File: config.mk
export PLATFORM = ihp-sg13g2
export DESIGN_NAME = bin_to_bcd_seq
export DESIGN_NICKNAME = d
export VERILOG_FILES = /design/src/rtl/bin_to_bcd_seq.sv
export SDC_FILE = /design/constraint.sdc
export NUM_CORES = 1
export LEC_CHECK = 0
export BUFFER_PORTS_ARGS = -buffer_cell sg13g2_buf_1
export CORE_MARGIN = 20
export CORE_UTILIZATION = 35
export CTS_CLUSTER_DIAMETER = 50
export DETAILED_ROUTE_END_ITERATION = 8
export PLACE_DENSITY = 0.6
export SETUP_SLACK_MARGIN = 0.4
export SYNTH_ARGS = -nofsm -noshare
export SYNTH_HDL_FRONTEND = slang
export SYNTH_SLANG_ARGS = --single-unit
File: constraint.sdc
create_clock -name clk -period 2.7 [get_ports clk]
set_clock_uncertainty 0.2 [all_clocks]
set_input_delay 0.405 -clock clk [delete_from_list [all_inputs] [get_ports clk]]
set_output_delay 0.405 -clock clk [all_outputs]
set_load 0.03 [all_outputs]
File: src/rtl/bin_to_bcd_seq.sv
// rtl/bin_to_bcd_seq.sv - sequential binary-to-BCD converter (shift-and-add-3)
//
// Ports:
//   clk    rising-edge clock
//   rst    synchronous active-high reset
//   start  conversion request, sampled only while idle
//   bin    WIDTH-bit unsigned value, captured when start is accepted
//   busy   high while a conversion is in progress
//   done   one-cycle pulse when bcd has just been updated
//   bcd    4*DIGITS packed BCD result, digit 0 (units) in [3:0]
//   blank  DIGITS-bit leading-zero mask (only when BCD_BLANK_EN is defined)
//
// Optional feature macro: BCD_BLANK_EN

module bin_to_bcd_seq #(
    parameter int WIDTH  = 16,
    parameter int DIGITS = 5
) (
    input  logic                  clk,
    input  logic                  rst,
    input  logic                  start,
    input  logic [WIDTH-1:0]      bin,
    output logic                  busy,
    output logic                  done,
    output logic [4*DIGITS-1:0]   bcd
`ifdef BCD_BLANK_EN
    ,
    output logic [DIGITS-1:0]     blank
`endif
);

    localparam int SW = 4 * DIGITS + WIDTH;
    localparam int CW = $clog2(WIDTH);

    typedef enum logic {IDLE, SHIFT} state_t;

    state_t          state_q, state_d;
    logic [SW-1:0]   sh_q;
    logic [SW-1:0]   sh_adj;
    logic [SW-1:0]   sh_next;
    logic [CW-1:0]   cnt_q;
    logic            last;
    logic            load;
    logic            fin;

    // State register
    always_ff @(posedge clk) begin
        if (rst) begin
            state_q <= IDLE;
        end else begin
            state_q <= state_d;
        end
    end

    assign last = (cnt_q == CW'(WIDTH - 1));

    // Next-state logic
    always_comb begin
        state_d = state_q;
        case (state_q)
            IDLE:    if (start) state_d = SHIFT;
            SHIFT:   if (last)  state_d = IDLE;
            default: state_d = IDLE;
        endcase
    end

    // Control strobes and the per-iteration datapath
    always_comb begin
        load   = (state_q == IDLE) && start;
        fin    = (state_q == SHIFT) && last;
        sh_adj = sh_q;
        // Only the BCD field above the binary bits is corrected; a nibble
        // of 5 or more would overflow past 9 once doubled by the shift.
        for (int k = 0; k < DIGITS; k++) begin
            if (sh_q[WIDTH + 4*k +: 4] >= 4'd5) begin
                sh_adj[WIDTH + 4*k +: 4] = sh_q[WIDTH + 4*k +: 4] + 4'd3;
            end
        end
        sh_next = sh_adj << 1;
    end

`ifdef BCD_BLANK_EN
    logic [DIGITS-1:0] blank_d;
    logic              all_zero;

    // Digit k is blank when it and every digit above it are zero; the
    // units digit is never blanked so zero still shows as "0".
    always_comb begin
        blank_d  = '0;
        all_zero = 1'b1;
        for (int k = DIGITS - 1; k >= 1; k--) begin
            all_zero   = all_zero && (sh_next[WIDTH + 4*k +: 4] == 4'd0);
            blank_d[k] = all_zero;
        end
    end
`endif

    // Datapath and output registers
    always_ff @(posedge clk) begin
        if (rst) begin
            sh_q  <= '0;
            cnt_q <= '0;
            done  <= 1'b0;
            bcd   <= '0;
`ifdef BCD_BLANK_EN
            blank <= {{(DIGITS-1){1'b1}}, 1'b0};
`endif
        end else begin
            done <= fin;
            if (load) begin
                sh_q  <= {{(4*DIGITS){1'b0}}, bin};
                cnt_q <= '0;
            end else if (state_q == SHIFT) begin
                sh_q  <= sh_next;
                cnt_q <= cnt_q + CW'(1);
            end
            if (fin) begin
                bcd   <= sh_next[SW-1 -: 4*DIGITS];
`ifdef BCD_BLANK_EN
                blank <= blank_d;
`endif
            end
        end
    end

    assign busy = (state_q == SHIFT);

endmodule

# Word level (Yosys, flattened, before mapping)
# Index checks and enable logic that the tools add are counted.
op_classes:
  bitwise: 1
  reduce_logical: 4
  addsub: 6
  n_lt_le_gt_ge: 5
  mux: 10
  n_eq_ne: 1
op_table:
  columns: ["cell", "n"]
  rows:
  - ["$mux W16", 2]
  - ["$ge A4 B3 Y1 const B", 5]
  - ["$add A4 B2 Y4 const B", 4]
  - ["$mux W4", 4]
  - ["$add A4 B1 Y4 const B", 1]
  - ["$eq A4 B4 Y1 const B", 1]
  - ["$add A3 B2 Y3 const B", 1]
  - ["$mux W3", 1]
  - ["$logic_and A1 B1 Y1", 2]
  - ["$mux W1", 2]
  - ["$pmux W1 S2", 1]
  - ["$reduce_bool A2 Y1", 1]
  - ["$reduce_or A2 Y1", 1]
  - ["$not A1 Y1", 1]
totals:
  output_inout_bits: 22
  inputBits: 19
  regBits: 62
  word_cells: 33

# Depth between registers and ports, before layout
depth:
  ltp_word: 3
  depth_mapped: 6
  mapped_depth_nobuf: 4

# Worst setup path after synthesis
# No wires, ideal clock.
synth_timing:
  path_kind: "input to register"
  from: "input port start"
  to: "register sh_q[10]"
  t_required_ns: 2.374
  t_arrival_ns: 0.953
  path_slack_ns: 1.421
  path_buffers: 2
  setup_time_ns: 0.126
  stages: 5
  cell_sequence: "buf_2 -> buf_2 -> mux2_1 -> nand2_1 -> a21oi_1"
synth_between:
  elab_chain_cells: 2
  elab_cells_between_ends: 3
  classes_between: "1 x mux; 2 x reduce/logical"
synth_rtl:
  columns: ["item", "line_no", "rtl"]
  rows:
  - ["start: declaration", "21", "input logic start,"]
  - ["$logic_and A1 B1 Y1 (*)", "69", "load = (state_q == IDLE) && start;"]
  - ["$mux W16 / $reduce_bool A2 Y1 (equally long branches)", null, null]
  - ["end signal: assignment", "111", "sh_q <= {{(4*DIGITS){1'b0}}, bin};"]
  - ["end signal: assignment", "114", "sh_q <= sh_next;"]
  - ["end: declaration", "38", "logic [SW-1:0] sh_q;"]
# Every way passes the cells marked *; elsewhere a longest branch is shown, timed or not.
# A chain may end at the register's enable or synchronous reset.

# Worst setup path after layout
layout_timing:
  from: "register cnt_q[0]"
  to: "register bcd[6]"
layout_between:
  elab_chain_cells: 2
layout_rtl:
  columns: ["item", "line_no", "rtl"]
  rows:
  - ["start: declaration", "41", "logic [CW-1:0] cnt_q;"]
  - ["start signal: assignment", "115", "cnt_q <= cnt_q + CW'(1);"]
  - ["$eq A4 B4 Y1", "55", "assign last = (cnt_q == CW'(WIDTH - 1));"]
  - ["$logic_and A1 B1 Y1", "70", "fin = (state_q == SHIFT) && last;"]
  - ["end signal: assignment", "118", "bcd <= sh_next[SW-1 -: 4*DIGITS];"]
  - ["end: declaration", "25", "output logic [4*DIGITS-1:0] bcd"]
# Every way passes these cells.

==> run summary <==
The run finished, with violations left. The checks that failed: max-fanout violations. STA classifies the critical path startpoint as a flip-flop. Setup violations remaining at the end of the flow were counted as 0.

The clock latency on the worst-skew pair came out at 330 ps. The post-route fraction of the period consumed by the critical path is 0.5660. The via count of the first global-routing pass came out at 2573.

The remaining number of nets flagged by the antenna check after routing is 0. The static leakage is 554.8 nW. The HPWL reported at the end of detailed placement is approximately 7100 microns. The worst-case IR drop observed on VDD is 3.542 mV. The number of hold buffers added after CTS was 0. The area occupied by registers came out at 3037 sq um. The height of the die came out at 166.7 microns. The I/O pin total came out at 41.

The total count of hold-check failures in the final report is 0. The data required time at the worst endpoint is 2710 ps. The count of buffers inserted at the top-level ports is 40.

The arrival time reported for the critical path endpoint came out at 1540 ps. Max-cap violations in this run came to 0. The cell area after technology mapping came out at about 5600 sq um. The pin count of the biggest net entering global routing is 17. The slowest cell on the critical path is sg13g2_dfrbpq_1. By area, the combinational part of the netlist is dominated by simple AND/OR/NAND/NOR gates. The number of non-filler instances in the completed layout came out at 463. Of the total synthesized cell area, the portion taken by XOR and XNOR cells is 0.02067.

TritonCTS built the clock tree. The largest driver fanout on the critical path came out at 8. The multi-input logic area came out at around 2300 sq um. The synthesized instance count came out at 338. The area after detailed placement came out at 6345 sq um.

The compound-cell area share of the yosys netlist is 0.1708. The total overflow left after global routing is 0. The area of the die came out at roughly 28000 sq um.

The fraction of the yosys area taken by sequential cells is 0.5406. The simple logic cell fraction of the synthesized area came out at 0.1718. For this run, design rule violations remaining after detail routing come to 0.

The critical path goes through and4_1, nand3b_1, buf_1, buf_1, a21oi_1, a21o_1. The design area is 6748 sq um. The worst setup path is captured at a flip-flop. The critical path's top delay family is simple AND/OR/NAND/NOR gates.

The number of pins exceeding their max-slew limit in the final report came out at 0. For this run, the share of the core covered by cells in the final layout is 0.4419. By instance count, the cell type seen most on the critical path is sg13g2_buf_1. The first global-routing pass estimated 15450 microns of wire. The buffers plus inverters on the worst setup path is 2. The worst min-delay path category is in -> reg.

Post-CTS repair changed the size of 0 cells. The weighted congestion at the end of routability-driven global placement came out at between 0.5 and 0.6. The total clock buffers created by CTS is 17. The filler cell count in the final layout came out at 953.

The slew at the pin closest to its max-slew limit came out at 365.1 ps. The number of cells after detailed placement came out at about 440. The setup fix buffers added after clock tree synthesis came out at 0. The global routing usage summed across all routing layers came out at 0.04834.

The count of routing violations after the opening detailed-route iteration is approximately 90. 0 antenna diodes ended up in the layout. In this run the register-to-register setup slack is 1170 ps.

The clock passes through at most 2 buffers. The width of the die is 166.7 microns. The routed design has 9371 microns of wire.

The worst-case hold slack is 51.83 ps. After clock tree synthesis, the clock-pin slew on the worst setup and hold paths is 30 ps. The total of flip-flops plus latches after synthesis is 62. The first-pass iteration count of the detailed router is 4. The final total power came out at 2.100 mW.

The synthesized area per cell is 16.62 sq um. The worst setup path is of the reg -> reg kind. The row count is 32.

The number of max-fanout violations in the final report came out at 1. The count of cell types in the netlist is 27. Power spread over the standard cell area amounts to 311.2 nW/um^2. The maximum level of the CTS H-tree is 4. In the final design database the tool counted 482 nets.

The highest clock rate came out at roughly 650 MHz. The worst slew slack as a fraction of its limit is 0.8544. The pre-CTS worst setup slack came out at between 1000 and 1500 ps. Clock tree synthesis found a total of 62 sinks. The share of cell area taken by muxes after synthesis is 0.04844. Setup slack closes at 1172 ps. The final setup TNS came out at 0 ps. Dividing the detail-routed wire length by the instance count gives 20.24 microns. Subtracting the final worst setup slack from the clock period gives 1528 ps. The initial core utilization came out at 0.3680.

The initial antenna violation count was 0. The average vias per placed instance is 5.244. The area overhead of the layout relative to synthesis came out at 20.08%.

The most common flop cell mapped by yosys is sg13g2_dfrbpq_1. In this run the standard cell core region covers 15270 sq um. The total number of vias came out at 2428. Tap insertion was completed with 0 tapcells. Setup repair after global routing left no endpoint under its margin. Of the cells placed in the final design, the portion with a size suffix greater than 1 is 0.04536.

The root buffer cell chosen for the clock tree is sg13g2_buf_4. The total number of yosys warnings is 1. In this design, the stage delay of the slowest critical-path cell is 230 ps.
flip-flops by register name, summed over array words and instances, names as in the netlist:
signal  flops
cnt_q       4
bcd        20
sh_q       36
busy        1
done        1
worst reg2reg max path: cells and delay by family (launching register included):
| kind | cells | stage delay [ps] |
|---|---|---|
| AO/OA/AOI/OAI | 2 | 190 |
| buffers and inverters | 2 | 360 |
| AND/OR/NAND/NOR | 2 | 420 |
| flip-flops | 1 | 230 |
cell usage after synthesis (all sizes together), types with 2 or more instances:
cell type  number  area, sq um
dfrbpq         62         3037
nand2          48        348.4
nor2           43        312.1
a21oi          40        379.2
o21ai          38        344.7
buf            23        210.5
mux2           15        272.2
a21o           10        127.0
a22oi          10        108.5
inv             9        50.80
nor2b           9        81.65
xor2            6        87.09
and2            5        45.36
nor3            5        45.36
and3            4        50.80
nand2b          4        36.29
xnor2           2        29.03
where the power goes:
group          switching [mW]  internal [mW]  total, mW
sequential             0.0130           1.27       1.29
clock                   0.253          0.448      0.701
combinational          0.0681         0.0445      0.113
total                   0.334           1.77       2.10
final cells by class:
type / instances / area share
sequential: 62 / 0.4501
multi-input combinational: 243 / 0.3428
timing repair buffer: 68 / 0.07314
tie: 62 / 0.06668
clock buffer: 17 / 0.05808
inverter: 9 / 0.007529
clock inverter: 2 / 0.001613
worst paths after layout:
| kind | start | cells after the start | endpoint |
|---|---|---|---|
| worst max-delay path | cnt_q[0] | 6 | bcd[6] |
| worst min-delay path | rst | 2 | sh_q[4] |
| worst max register to register | cnt_q[0] | 6 | bcd[6] |
| worst min register to register | bcd[9] | 2 | bcd[9] |
kinds of logic after synthesis:
kind of cell           count (synthesis)
AO/OA/AOI/OAI                         98
XOR/XNOR                               8
buffers and inverters                 32
flip-flops                            62
multiplexers                          15
other                                  1
AND/OR/NAND/NOR                      122
metal layers:
layer	up-vias	wire length (microns)	GRT usage
Metal4	0	45	0
Metal5	-	0	0
Metal1	1379	-	-
Metal2	1041	5236	0.1230
Metal3	8	4090	0.07565
layout by cell type (no fill, tap or decap), types with 2 or more instances in the layout:
cell type	n
sg13g2_a21o_1	10
sg13g2_nand2_1	48
sg13g2_and2_1	5
sg13g2_buf_8	16
sg13g2_a21oi_1	37
sg13g2_dfrbpq_1	62
sg13g2_xor2_1	6
sg13g2_mux2_1	15
sg13g2_a22oi_1	10
sg13g2_tiehi	62
sg13g2_nor2b_1	9
sg13g2_xnor2_1	2
sg13g2_nor3_1	5
sg13g2_o21ai_1	38
sg13g2_nor2_1	43
sg13g2_a21oi_2	3
sg13g2_and3_1	4
sg13g2_inv_1	10
sg13g2_buf_1	68
sg13g2_nand2b_1	4
Power figures use the tool's default switching activity.
